==> config.mk <==
export PLATFORM = asap7
export DESIGN_NAME = node_theta_flat
export DESIGN_NICKNAME = d
export VERILOG_FILES = /design/src/rtl/node_pkg.sv /design/src/rtl/node_theta_if.sv /design/src/rtl/node_state_chain.sv /design/src/rtl/node_theta.sv /design/src/flat_wrapper.sv
export SDC_FILE = /design/constraint.sdc
export NUM_CORES = 1
export LEC_CHECK = 0
export ABC_AREA = 0
export ABC_CLOCK_PERIOD_IN_PS = 240
export BUFFER_PORTS_ARGS = -buffer_cell BUFx4_ASAP7_75t_R
export CAP_MARGIN = 10
export CORE_UTILIZATION = 50
export CORNER = BC
export DETAILED_ROUTE_END_ITERATION = 6
export PLACE_DENSITY = 0.73
export SKIP_CTS_REPAIR_TIMING = 1
export SYNTH_ARGS = -nofsm -noshare
export SYNTH_HDL_FRONTEND = slang
export SYNTH_SLANG_ARGS = --single-unit
==> constraint.sdc <==
# times in ps, capacitances in fF
create_clock -name clk -period 240 [get_ports clk]
set_input_delay 36 -clock clk [delete_from_list [all_inputs] [get_ports clk]]
set_output_delay 36 -clock clk [all_outputs]
set_load 1 [all_outputs]
==> src/rtl/node_pkg.sv <==
// Shared types for the node_theta block: combine-function select encoding.
package node_pkg;

  typedef enum logic [1:0] {
    MODE_ANDN = 2'd0,
    MODE_XOR  = 2'd1,
    MODE_OR   = 2'd2,
    MODE_PASS = 2'd3
  } node_mode_e;

endpackage

==> src/rtl/node_theta_if.sv <==
// Valid/ready stream bundle for node_theta: one input beat channel and one
// registered result channel. The master side is the producer/consumer
// environment; the slave side is the node itself.
interface node_theta_if #(
  parameter int WIDTH = 16
);
  logic             in_valid;
  logic             in_ready;
  logic [WIDTH-1:0] in_vec;
  logic             out_valid;
  logic             out_ready;
  logic [WIDTH-1:0] out_vec;

  modport master (
    output in_valid,
    output in_vec,
    output out_ready,
    input  in_ready,
    input  out_valid,
    input  out_vec
  );

  modport slave (
    input  in_valid,
    input  in_vec,
    input  out_ready,
    output in_ready,
    output out_valid,
    output out_vec
  );
endinterface

==> src/rtl/node_state_chain.sv <==
// History chain s[0..DEPTH-1] plus the mode-selected combine of its two ends.
// The chain only moves on an accepted beat; flush zeroes it synchronously.
module node_state_chain
  import node_pkg::*;
#(
  parameter int WIDTH = 16,
  parameter int DEPTH = 4
) (
  input  logic             clk,
  input  logic             rst_n,
  input  logic             flush,
  input  logic             accept,
  input  node_mode_e       mode,
  input  logic [WIDTH-1:0] in_vec,
  output logic [WIDTH-1:0] computed
);

  logic [WIDTH-1:0] s [DEPTH];

  // Combine the head and tail of the chain according to the selected mode.
  always_comb begin
    computed = s[0];
    case (mode)
      MODE_ANDN: computed = s[0] & ~s[DEPTH-1];
      MODE_XOR:  computed = s[0] ^ s[DEPTH-1];
      MODE_OR:   computed = s[0] | s[DEPTH-1];
      MODE_PASS: computed = s[0];
      default:   computed = s[0];
    endcase
  end

  // Advance the chain on each accepted beat; head folds in the combine result.
  always_ff @(posedge clk or negedge rst_n) begin
    if (!rst_n) begin
      for (int i = 0; i < DEPTH; i++) s[i] <= '0;
    end else if (flush) begin
      for (int i = 0; i < DEPTH; i++) s[i] <= '0;
    end else if (accept) begin
      s[0] <= in_vec | computed;
      for (int i = 1; i < DEPTH; i++) s[i] <= s[i-1] ^ in_vec;
    end
  end

endmodule

==> src/rtl/node_theta.sv <==
// node_theta: accepts one beat per cycle, folds it through a short history
// chain and presents (computed + in_vec) as a registered, back-pressurable
// result. Also counts accepted beats.
module node_theta
  import node_pkg::*;
#(
  parameter int WIDTH = 16,
  parameter int DEPTH = 4,
  parameter int CNT_W = 16
) (
  input  logic             clk,
  input  logic             rst_n,
  input  logic             flush,
  input  node_mode_e       mode,
  output logic [CNT_W-1:0] beat_count,
  node_theta_if.slave      bus
);

  logic             accept_p0;
  logic [WIDTH-1:0] computed_p0;
  logic [WIDTH-1:0] out_vec_p1;
  logic             vld_p1;

  // A new beat may enter when the output slot is free or draining, never during flush.
  assign bus.in_ready = (!vld_p1 || bus.out_ready) && !flush;
  assign accept_p0    = bus.in_valid && bus.in_ready;

  node_state_chain #(
    .WIDTH (WIDTH),
    .DEPTH (DEPTH)
  ) u_chain (
    .clk      (clk),
    .rst_n    (rst_n),
    .flush    (flush),
    .accept   (accept_p0),
    .mode     (mode),
    .in_vec   (bus.in_vec),
    .computed (computed_p0)
  );

  // ---- p0 -> p1: result register; holds while downstream stalls, flush leaves it alone.
  always_ff @(posedge clk or negedge rst_n) begin
    if (!rst_n) begin
      vld_p1     <= 1'b0;
      out_vec_p1 <= '0;
    end else if (accept_p0) begin
      vld_p1     <= 1'b1;
      out_vec_p1 <= computed_p0 + bus.in_vec;
    end else if (bus.out_ready) begin
      vld_p1     <= 1'b0;
    end
  end

  // Accepted-beat counter, wrapping naturally at 2^CNT_W.
  always_ff @(posedge clk or negedge rst_n) begin
    if (!rst_n) begin
      beat_count <= '0;
    end else if (flush) begin
      beat_count <= '0;
    end else if (accept_p0) begin
      beat_count <= beat_count + CNT_W'(1);
    end
  end

  assign bus.out_valid = vld_p1;
  assign bus.out_vec   = out_vec_p1;

endmodule

==> src/flat_wrapper.sv <==
// flat-port wrapper written by rule: the top's interface ports become plain ports
module node_theta_flat import node_pkg::*;
#(
  parameter int WIDTH = 16,
  parameter int DEPTH = 4,
  parameter int CNT_W = 16
)
  (clk, rst_n, flush, mode, beat_count, bus_in_valid, bus_in_vec, bus_out_ready, bus_in_ready, bus_out_valid, bus_out_vec);
  node_theta_if #(.WIDTH(WIDTH)) bus_i ();
  input  logic clk;
  input  logic rst_n;
  input  logic flush;
  input  node_mode_e mode;
  output logic [CNT_W-1:0] beat_count;
  input wire logic [$bits(bus_i.in_valid)-1:0] bus_in_valid;
  input wire logic [$bits(bus_i.in_vec)-1:0] bus_in_vec;
  input wire logic [$bits(bus_i.out_ready)-1:0] bus_out_ready;
  output wire logic [$bits(bus_i.in_ready)-1:0] bus_in_ready;
  output wire logic [$bits(bus_i.out_valid)-1:0] bus_out_valid;
  output wire logic [$bits(bus_i.out_vec)-1:0] bus_out_vec;
  assign bus_i.in_valid = bus_in_valid;
  assign bus_i.in_vec = bus_in_vec;
  assign bus_i.out_ready = bus_out_ready;
  assign bus_in_ready = bus_i.in_ready;
  assign bus_out_valid = bus_i.out_valid;
  assign bus_out_vec = bus_i.out_vec;
  node_theta #(.WIDTH(WIDTH), .DEPTH(DEPTH), .CNT_W(CNT_W)) u_core (.clk(clk), .rst_n(rst_n), .flush(flush), .mode(mode), .beat_count(beat_count), .bus(bus_i));
endmodule
# After elaboration in Yosys (flattened, before gate mapping)
# Cells that the tools add are included.
[op_classes]
eq_ne = 3
div_mod_pow = 0
n_addsub = 2
bitwise = 8
n_shift = 0
n_mux = 7
magnitude_cmp = 0
n_mul = 0
n_reduce_logical = 8
[ops]
columns = ["cell", "n"]
rows = [
  ["$mux W64", 2],
  ["$pmux W16 S4", 1],
  ["$xor A16 B16 Y16", 4],
  ["$mux W16", 2],
  ["$or A16 B16 Y16", 2],
  ["$add A16 B1 Y16 const B", 1],
  ["$add A16 B16 Y16", 1],
  ["$and A16 B16 Y16", 1],
  ["$not A16 Y16", 1],
  ["$eq A2 B2 Y1 const B", 2],
  ["$reduce_bool A2 Y1", 2],
  ["$eq A2 B1 Y1 const B", 1],
  ["$logic_and A1 B1 Y1", 2],
  ["$logic_not A1 Y1", 2],
  ["$logic_not A2 Y1", 1],
  ["$mux W1", 2],
  ["$logic_or A1 B1 Y1", 1],
]
[totals]
inputBits = 23
word_cells = 35
n_memories = 0
mem_bits_rw = 0
out_inout_bits = 34
mem_bits_ro = 0
latchBits = 0
register_bits = 97

# Longest topological paths before layout
# Gate-level depths: netlist of run 1.
[logic_depth]
word_depth = 6
depth_mapped = 10
depth_no_buf = 9

# Modules after synthesis
# A second synthesis of run 1 with hierarchy kept.
[unflattened]
hier_cells = 611
area_unflattened_um2 = 92.583
[by_module_without_submodules]
columns = ["mod", "seq_area_each_um2", "area_per_inst_um2", "instances", "cells_each"]
rows = [
  ["node_state_chain", 24.261, 54.835, 1, 333],
  ["node_theta", 12.510, 37.748, 1, 278],
]

# Worst setup path after synthesis of run 1
# OpenSTA, ideal clock, no wires.
[synth_path]
path_kind = "reg2reg"
startpoint = "reg u_core.u_chain.s[48] (netlist name)"
endpoint = "reg u_core.out_vec_p1[14] (netlist: u_core.bus.out_vec[14])"
n_path_buf = 0
t_arrival_ps = 247.8
t_required_ps = 225.2
period_less_slack_ps = 262.5
setup_ps = 14.8
slack_ps = -22.5
path_stages_with_launch = 10
path_cell_list = "DFFASRHQNx1 -> AOI211x1 -> AO211x2 -> FAx1 -> MAJx2 -> MAJx2 -> AO21x1 -> AND4x1 -> OA21x2 -> OA31x2"
[synth_between]
elab_chain_cells = 3
elab_cells_between_ends = 5
cone_classes = "1 x add/sub; 1 x mux; 3 x bitwise"
[synth_rtl]
columns = ["element", "line_no", "text"]
rows = [
  ["start, declared", "node_state_chain.sv:18", "logic [WIDTH-1:0] s [DEPTH];"],
  ["$or A16 B16 Y16, or another cell as far along", "node_state_chain.sv:26", "MODE_OR: computed = s[0] | s[DEPTH-1];"],
  ["$pmux W16 S4 (*)", "node_state_chain.sv:23", "case (mode)"],
  ["$add A16 B16 Y16 (*)", "node_theta.sv:48", "out_vec_p1 <= computed_p0 + bus.in_vec;"],
  ["end signal, assigned", "node_theta.sv:48", ""],
  ["end, declared", "node_theta.sv:21", "logic [WIDTH-1:0] out_vec_p1;"],
]
# Every way passes the cells marked *; elsewhere a longest branch is shown, timed or not.
# A chain may end at the register's enable or synchronous reset.

# Worst setup path in the final report of run 1
[layout_path]
startpoint = "reg u_core.u_chain.s[0] (netlist name)"
endpoint = "reg u_core.out_vec_p1[14] (netlist: u_core.bus.out_vec[14])"
[layout_between]
elab_chain_cells = 4
elab_cells_between_ends = 6
cone_classes = "1 x add/sub; 1 x mux; 4 x bitwise"
[layout_rtl]
columns = ["element", "line_no", "text"]
rows = [
  ["$not A16 Y16", "node_state_chain.sv:24", "MODE_ANDN: computed = s[0] & ~s[DEPTH-1];"],
  ["$and A16 B16 Y16", "node_state_chain.sv:24", ""],
  ["$pmux W16 S4 (*)", "node_state_chain.sv:23", ""],
  ["$add A16 B16 Y16 (*)", "node_theta.sv:48", ""],
]
# Marked as above.

==> impl_metrics.csv, run 1 <==
group,metric,value,unit
status,status,"finished, violations left",
status,violations,"hold timing, setup timing",
detailed_routing,first_iter_violations,194,
cts,clock_latency,50,ps
worst_setup_path,crit_arrival,291,ps
worst_setup_path,slowest_stage,"DFFASRHQNx1",
final_layout,stdcell_area,111,sq um
floorplan,coreArea,183,sq um
sta,whs,-4.54,ps
synth,ys_types,38,
pwr,p_total,1.74,mW
worst_setup_path,critPathRequiredTime,277,ps
cts,tritoncts,"done",
worst_setup_path,r2r_start,"u_core.u_chain.s[0]",
synth,synth_seq_area_share,39.6,%
worst_setup_path,crit_path_max_fanout,3,
global_route,track_usage,8.74,%
floorplan,die_height,15.6,um
detailed_routing,antenna_left,0,
placement,placed_cells,908,
floorplan,start_util,50.8,%
placement,dpl_cell_area,109,sq um
sta,clock_skew,4.41,ps
pwr,p_leak,60.5,nW
sta,final.period_utilization,106,%
worst_setup_path,worst-path-buf-inv,0,
synth,netlist_top_cells_area,"DFFASRHQNx1 (40%), XOR2x2 (9.3%), OAI21x1 (6.9%), OR3x1 (6.2%), AO21x1 (5.7%)",
synth,ys_seq_elements,97,
worst_setup_path,reg2regPathDepth,9,
synth,syn_avg_cell_area,0.148,sq um
final_layout,multi_input_area,50.4,sq um
final_layout,diodes,0,
pwr,power_density,15600,nW/um^2
sta,report.final.slew_viol_count,0,
final_layout,fillers,931,
detailed_routing,firstDrtPassIters,3,
synth,synth_top_area_share,39.6,%
synth,syn-cell-area,92.9,sq um
detailed_routing,vias,6416,
final_layout,area.sequential,36.8,sq um
cts,cts_max_path_buffers,2,
final_layout,syn_to_final_growth,19.9,%
placement,dp_hpwl,1290,um
global_route,grt_pass1_wl,2820,um
floorplan,die_w,15.6,um
sta,fin_tns_setup,-51.3,ps
detailed_routing,routed_wl,1720,um
sta,worst_slew_pin_slew,130,ps
sta,max_freq,3950,MHz
detailed_routing,drc_errors,0,
placement,routabilityCongestion,0.580,
cts,numCtsBuffers,9,
floorplan,dieArea,244,sq um
sta,post-route-min-period,253,ps
cts,clkTransAtPathRegs,22,ps
detailed_routing,post_drt_wl_per_cell,1.85,um
worst_setup_path,path_cells,"AO21x1, AO211x2, FAx1, MAJx2, MAJx2, AO21x1, AND4x1, OA21x2, OA31x2",
final_layout,layout_common_cells,"DFFASRHQNx1 (97), TIEHIx1 (97), BUFx3 (72)",
synth,netlist_instances,627,
sta,finalHoldViolations,2,
worst_setup_path,end_kind,"flip-flop",
synth,synth_ff_type,"DFFASRHQNx1",
floorplan,fp-row-count,50,
synth,postSynth.asyncResetShare,100,%
global_route,grt_overflow,0,
synth,yosys.area.top_type,"DFFASRHQNx1",
worst_setup_path,r2r_slack,-13,ps
worst_setup_path,cpPeakStageDelay,53,ps
final_layout,drive_gt1_share,37.4,%
run,maxCapViolations,0,
detailed_routing,vias_per_cell,6.91,
worst_setup_path,cp_top_family,"compound AO/OA/AOI/OAI gates",
sta,rsz0062_at_grt,"true",
final_layout,nets,848,
final_layout,final_cell_count_no_fill,929,
cts,cts-root-buf,"BUFx4",
hold_path,holdCritPathClass,"in -> async",
worst_setup_path,start_kind,"flip-flop",
floorplan,io_pins,57,
sta,setup_viol,9,
placement,io_buffers,56,
pwr,vdd_ir_drop_max,4.81,mV
sta,setup_ws,-13.4,ps
cts,h-tree-depth,3,
worst_setup_path,r2r-end,"u_core.bus.out_vec[14]",
worst_setup_path,worstSetupPathType,"reg -> reg",
global_route,grt_pass1_vias,5861,
global_route,grt_start_max_net_pins,68,
sta,maxSlewHeadroom,59.3,%
synth,yosysWarnings,1,
cts,cts.sinks,97,
==> flip-flops by register name, summed over array words and instances (netlist names) <==
signal                count
u_core.beat_count        16
u_core.bus.out_valid      1
u_core.bus.out_vec       16
u_core.u_chain.s         64
==> logic make-up after synthesis <==
group                      count (synthesis)  synth area share, %
adders and majority gates                 14                 2.06
other                                      1               0.0471
buffers and inverters                     95                 6.23
xor gates and xnor gates                  81                 14.1
and+or+nand+nor                          149                 14.6
AOI/OAI and AO/OA                        190                 23.5
DFF                                       97                 39.6
==> per-layer routing <==
metal  vias to the layer above  track usage [%]  wire length [um]
M7                           -                0                 0
M6                           0                0                 0
M5                           0             2.36                44
M4                          42             2.00               152
M3                         343             17.1               849
M2                        3622             21.4               671
M1                        2409                -                 -
==> stage by stage <==
| stage | util (%) | setup WS [ps] | hold slack [ps] |
|---|---|---|---|
| after detailed placement | 59.7 | -25.4 | 43.1 |
| after global routing | 60.9 | -19.0 | 0.427 |
| final | 60.9 | -13.4 | -4.54 |
| after global placement | 59.7 | -21.5 | 42.2 |
| after floorplan | - | -19.2 | 19.1 |
| after CTS | 60.6 | -13.9 | 2.21 |
==> worst max-delay path by stage <==
| stage | startpoint | end | slack (ps) | depth (start not counted) |
|---|---|---|---|---|
| after floorplan | u_core.u_chain.s[48] | u_core.bus.out_vec[14] | -19 | 9 |
| after global placement | mode[1] | u_core.bus.out_vec[14] | -22 | 10 |
| after detailed placement | mode[1] | u_core.bus.out_vec[14] | -25 | 10 |
| after CTS | u_core.u_chain.s[0] | u_core.bus.out_vec[14] | -14 | 9 |
| after global routing | u_core.u_chain.s[0] | u_core.bus.out_vec[14] | -19 | 9 |
| final | u_core.u_chain.s[0] | u_core.bus.out_vec[14] | -13 | 9 |
==> power by group <==
group / internal [mW] / switching (mW)
Combinational: 0.447 / 0.345
Sequential: 0.537 / 0.0482
Clock: 0.156 / 0.207
Total: 1.14 / 0.600
==> Yosys cell counts, drive strengths merged (13+ instances only) <==
| cell | number |
|---|---|
| AOI21 | 13 |
| MAJ | 13 |
| BUF | 46 |
| DFFASRHQN | 97 |
| AO21 | 63 |
| OAI21 | 55 |
| XNOR2 | 26 |
| OR3 | 66 |
| OA21 | 26 |
| INV | 49 |
| AND2 | 22 |
| AOI211 | 18 |
| AND3 | 14 |
| NOR2 | 21 |
| XOR2 | 55 |
==> layout make-up <==
class / instances / share of cell area (%)
clock buffer: 13 / 1.32
clock inverter: 3 / 0.249
inverter: 49 / 1.92
multi-input combinational: 434 / 45.2
sequential: 97 / 33.0
tap: 100 / 2.62
tie: 97 / 3.81
timing repair buffer: 136 / 11.8
Note: power is estimated with default switching activity, not from simulation.
==> run 2, diff against run 1 <==
--- a/config.mk
+++ b/config.mk
@@ -17,3 +17,4 @@
 export SYNTH_ARGS = -nofsm -noshare
 export SYNTH_HDL_FRONTEND = slang
 export SYNTH_SLANG_ARGS = --single-unit
+export TNS_END_PERCENT = 50
==> run 2 against run 1 <==
Effect of this change:
- the flow finishes with violations (setup timing)
- routed wire length up 0.41%
- clock power down 6.6%
- hold slack improved by 9.9 ps
- register-to-register slack better by 3 ps
- sequential share of layout area about the same
- via count rose by 0.11%
- combinational power grew 1%
- power fell by 0.89%
- maximum frequency up 1.1%
- clock skew up 0.81 ps
- critical endpoint unchanged
- largest cell class unchanged
- largest power group unchanged
==> impl_metrics.csv, run 2 (synthesized netlist as in run 1, its figures left out) <==
group,metric,value,unit
pwr,vdd_ir_drop_max,4.98,mV
cts,clkTransAtPathRegs,22,ps
run,maxCapViolations,0,
detailed_routing,antenna_left,0,
worst_setup_path,cp_top_family,"compound AO/OA/AOI/OAI gates",
final_layout,syn_to_final_growth,20.0,%
final_layout,drive_gt1_share,37.7,%
global_route,grt_pass1_vias,6044,
placement,dpl_cell_area,110,sq um
sta,final.period_utilization,104,%
worst_setup_path,path_cells,"AO21x1, AO211x2, FAx1, MAJx2, MAJx2, AO21x1, AND4x1, OA21x2, OA31x2",
sta,max_freq,3990,MHz
worst_setup_path,crit_path_max_fanout,3,
detailed_routing,first_iter_violations,164,
worst_setup_path,worstSetupPathType,"reg -> reg",
sta,setup_viol,6,
global_route,grt_pass1_wl,2910,um
status,status,"finished, violations left",
detailed_routing,vias,6423,
floorplan,start_util,50.8,%
worst_setup_path,critPathRequiredTime,277,ps
sta,rsz0062_at_grt,"true",
sta,post-route-min-period,251,ps
detailed_routing,drc_errors,0,
floorplan,dieArea,244,sq um
global_route,track_usage,8.90,%
final_layout,stdcell_area,112,sq um
cts,cts-root-buf,"BUFx4",
placement,routabilityCongestion,0.586,
placement,io_buffers,56,
worst_setup_path,slowest_stage,"DFFASRHQNx1",
floorplan,fp-row-count,50,
floorplan,coreArea,183,sq um
sta,setup_ws,-10.7,ps
sta,maxSlewHeadroom,63.0,%
pwr,power_density,15500,nW/um^2
floorplan,die_height,15.6,um
global_route,grt_overflow,0,
worst_setup_path,crit_arrival,287,ps
worst_setup_path,worst-path-buf-inv,0,
worst_setup_path,start_kind,"flip-flop",
detailed_routing,vias_per_cell,6.88,
final_layout,top_register,"u_core.u_chain.s",
final_layout,diodes,0,
pwr,p_leak,60.3,nW
sta,whs,5.32,ps
worst_setup_path,end_kind,"flip-flop",
sta,worst_slew_pin_slew,118,ps
status,violations,"setup timing",
final_layout,layout_common_cells,"DFFASRHQNx1 (97), TIEHIx1 (97), BUFx3 (75)",
sta,fin_tns_setup,-32.8,ps
placement,dp_hpwl,1280,um
cts,cts.sinks,97,
final_layout,nets,852,
cts,clock_latency,52,ps
detailed_routing,routed_wl,1720,um
sta,finalHoldViolations,0,
final_layout,largest_reg_flops,64,
hold_path,holdCritPathClass,"in -> async",
sta,report.final.slew_viol_count,0,
detailed_routing,firstDrtPassIters,4,
detailed_routing,post_drt_wl_per_cell,1.85,um
cts,h-tree-depth,3,
cts,tritoncts,"done",
worst_setup_path,cpPeakStageDelay,53,ps
cts,cts_max_path_buffers,2,
placement,place_ws,-20.6,ps
floorplan,io_pins,57,
global_route,grt_start_max_net_pins,68,
sta,clock_skew,5.22,ps
cts,numCtsBuffers,9,
floorplan,die_w,15.6,um
## run 2: cell types whose count changed in the layout (fill, tap and decap cells not counted), sizes merged
cell	previous run	this run
INV	52	56
## run 2: power breakdown
part           switching (mW)  internal [mW]  total [mW]
combinational           0.345          0.455       0.800
clock                   0.227          0.112       0.339
sequential             0.0483          0.537       0.585
total                   0.621           1.10        1.72
## run 2: per-stage QoR
stage	instances	power [mW]	utilization [%]
floorplan	723	1.17	-
global placement	913	1.39	59.9
detailed placement	913	1.40	59.9
CTS	929	1.73	60.8
global route	933	1.79	61.0
finish	933	1.72	61.0
## run 2: cell type report
class / count / area, sq um
multi-input combinational: 434 / 50.4
fill: 958 / 71.4
tap: 100 / 2.92
clock buffer: 9 / 0.919
tie: 97 / 4.24
sequential: 97 / 36.8
clock inverter: 7 / 0.656
inverter: 49 / 2.14
timing repair buffer: 140 / 13.5
## run 2: per-layer routing
metal	track usage [%]	up-vias	wire length [um]
M1	-	2415	-
M2	21.6	3649	678
M3	17.8	321	853
M4	1.77	38	153
M5	2.29	0	38
M6	0	0	0
M7	0	-	0
## run 2: worst paths after layout
kind	from	to	slack, ps	cells after the start
max	u_core.u_chain.s[0]	u_core.bus.out_vec[14]	-11	9
max in group asynchronous	rst_n	u_core.u_chain.s[41]	158	3
min reg2reg	u_core.beat_count[7]	u_core.beat_count[7]	43	1
min in group clk	bus_out_ready	u_core.bus.out_valid	9	3
min	rst_n	u_core.u_chain.s[22]	5	2
max reg2reg	u_core.u_chain.s[0]	u_core.bus.out_vec[14]	-11	9
==> run 3, diff against run 2 <==
--- a/config.mk
+++ b/config.mk
@@ -11,9 +11,11 @@
 export CAP_MARGIN = 10
 export CORE_UTILIZATION = 50
 export CORNER = BC
+export CTS_CLUSTER_SIZE = 12
 export DETAILED_ROUTE_END_ITERATION = 6
-export PLACE_DENSITY = 0.73
+export PLACE_DENSITY = 0.69
 export SKIP_CTS_REPAIR_TIMING = 1
+export SLEW_MARGIN = 15
 export SYNTH_ARGS = -nofsm -noshare
 export SYNTH_HDL_FRONTEND = slang
 export SYNTH_SLANG_ARGS = --single-unit
==> run 3 against run 2 <==
Effect of this change:
- power grew 1.0%
- highest routed layer unchanged
- critical path depth is the same
- via count shrank 0.51%
- the run still ends with setup timing unresolved
- first-iteration DRC count grew 13%
- critical path type unchanged
==> impl_metrics.csv, run 3 (synthesized netlist as in run 1, its figures left out) <==
group,metric,value,unit
sta,fin_tns_setup,-35.5,ps
worst_setup_path,crit_path_max_fanout,3,
placement,routabilityCongestion,0.577,
placement,placed_cells,905,
sta,whs,8.87,ps
status,violations,"setup timing",
cts,clock_latency,51,ps
floorplan,die_w,15.6,um
final_layout,area.sequential,36.8,sq um
worst_setup_path,start_kind,"flip-flop",
detailed_routing,vias,6390,
detailed_routing,wl_m3,850,um
global_route,grt_overflow,0,
sta,report.final.slew_viol_count,0,
worst_setup_path,slowest_stage,"DFFASRHQNx1",
cts,cts.sinks,97,
final_layout,diodes,0,
global_route,grt_pass1_vias,6052,
worst_setup_path,worstSetupPathType,"reg -> reg",
global_route,track_usage,8.90,%
floorplan,start_util,50.8,%
sta,finalHoldViolations,0,
final_layout,syn_to_final_growth,19.4,%
detailed_routing,post_drt_wl_per_cell,1.88,um
sta,worst_slew_pin_slew,144,ps
pwr,power_density,15700,nW/um^2
final_layout,top_register,"u_core.u_chain.s",
cts,h-tree-depth,3,
run,maxCapViolations,0,
worst_setup_path,path_cells,"AO21x1, AO211x2, FAx1, MAJx2, MAJx2, AO21x1, AND4x1, OA21x2, OA31x2",
sta,final.period_utilization,106,%
cts,numCtsBuffers,9,
detailed_routing,wl_m2,685,um
detailed_routing,vias_per_cell,6.91,
placement,dpl_cell_area,109,sq um
worst_setup_path,critPathRequiredTime,276,ps
worst_setup_path,end_kind,"flip-flop",
detailed_routing,wl_m4,152,um
sta,rsz0062_at_grt,"true",
final_layout,nets,844,
hold_path,holdCritPathClass,"in -> reg",
floorplan,fp-row-count,50,
final_layout,fillers,943,
sta,setup_ws,-13.5,ps
floorplan,dieArea,244,sq um
final_layout,layout_common_cells,"DFFASRHQNx1 (97), TIEHIx1 (97), BUFx3 (67)",
placement,io_buffers,56,
pwr,p_leak,59.9,nW
detailed_routing,first_iter_violations,186,
detailed_routing,antenna_left,0,
placement,dp_hpwl,1290,um
floorplan,die_height,15.6,um
sta,clock_skew,4.26,ps
final_layout,final_cell_count_no_fill,925,
sta,setup_viol,6,
detailed_routing,routed_wl,1740,um
sta,post-route-min-period,254,ps
cts,clkTransAtPathRegs,22,ps
pwr,vdd_ir_drop_max,4.62,mV
global_route,grt_start_max_net_pins,68,
cts,cts-root-buf,"BUFx4",
final_layout,drive_gt1_share,37.1,%
final_layout,stdcell_area,111,sq um
final_layout,largest_reg_flops,64,
detailed_routing,firstDrtPassIters,4,
final_layout,multi_input_area,50.4,sq um
cts,tritoncts,"done",
global_route,grt_pass1_wl,2890,um
sta,maxSlewHeadroom,54.9,%
floorplan,coreArea,183,sq um
worst_setup_path,cpPeakStageDelay,52,ps
detailed_routing,drc_errors,0,
floorplan,io_pins,57,
cts,cts_max_path_buffers,2,
worst_setup_path,crit_arrival,289,ps
sta,max_freq,3940,MHz
status,status,"finished, violations left",
## run 3: cell count changes in the layout (fill, tap and decap cells not counted)
cell | previous run | this run
BUFx6f | 8 | 7
BUFx2 | 1 | 3
BUFx3 | 75 | 67
BUFx8 | 0 | 3
INVx5 | 4 | 1
INVx3 | 1 | 0
## run 3: worst paths after layout
kind	start	end	slack, ps	cells past startpoint
max in group asynchronous	rst_n	u_core.u_chain.s[33]	194	3
max reg2reg	u_core.u_chain.s[0]	u_core.bus.out_vec[14]	-14	9
min	bus_out_ready	u_core.bus.out_valid	9	3
max	u_core.u_chain.s[0]	u_core.bus.out_vec[14]	-14	9
min in group asynchronous	rst_n	u_core.beat_count[4]	12	3
min reg2reg	u_core.beat_count[7]	u_core.beat_count[7]	43	1
## run 3: area by class of cell
cell class	count	area share, %
sequential	97	33.1
tie	97	3.82
multi-input combinational	434	45.4
timing repair buffer	132	11.5
tap	100	2.63
clock buffer	13	1.37
clock inverter	3	0.250
inverter	49	1.93
## run 3: worst max-delay path: cells and delay by family, from the launching register on
family / cells / cell delay (ps)
flip-flops: 1 / 52
AND/OR/NAND/NOR: 1 / 27
adder cells (fa/ha/maj): 3 / 63
AO/OA/AOI/OAI: 5 / 97
## run 3: per-stage QoR
stage / util (%) / total power [mW] / worst slack [ps]
3_5_place_dp: 59.5 / 1.39 / -26.9
4_1_cts: 60.5 / 1.75 / -13.4
6_report: 60.7 / 1.74 / -13.5
2_1_floorplan: - / 1.17 / -19.2
5_1_grt: 60.7 / 1.81 / -19.0
3_3_place_gp: 59.5 / 1.38 / -23.6
## run 3: per-layer routing
layer | up-vias | share of wire [%] | track usage, %
M7 | - | 0 | 0
M6 | 0 | 0 | 0
M5 | 0 | 2.7 | 2.63
M4 | 43 | 8.8 | 1.64
M3 | 319 | 49 | 17.7
M2 | 3626 | 39 | 21.7
M1 | 2402 | - | -
## run 3: where the power goes
| group | switching (mW) | internal [mW] | total (mW) | leakage, nW |
|---|---|---|---|---|
| logic | 0.342 | 0.446 | 0.788 | 48.0 |
| registers | 0.0480 | 0.537 | 0.585 | 10.5 |
| clock network | 0.209 | 0.160 | 0.369 | 1.40 |
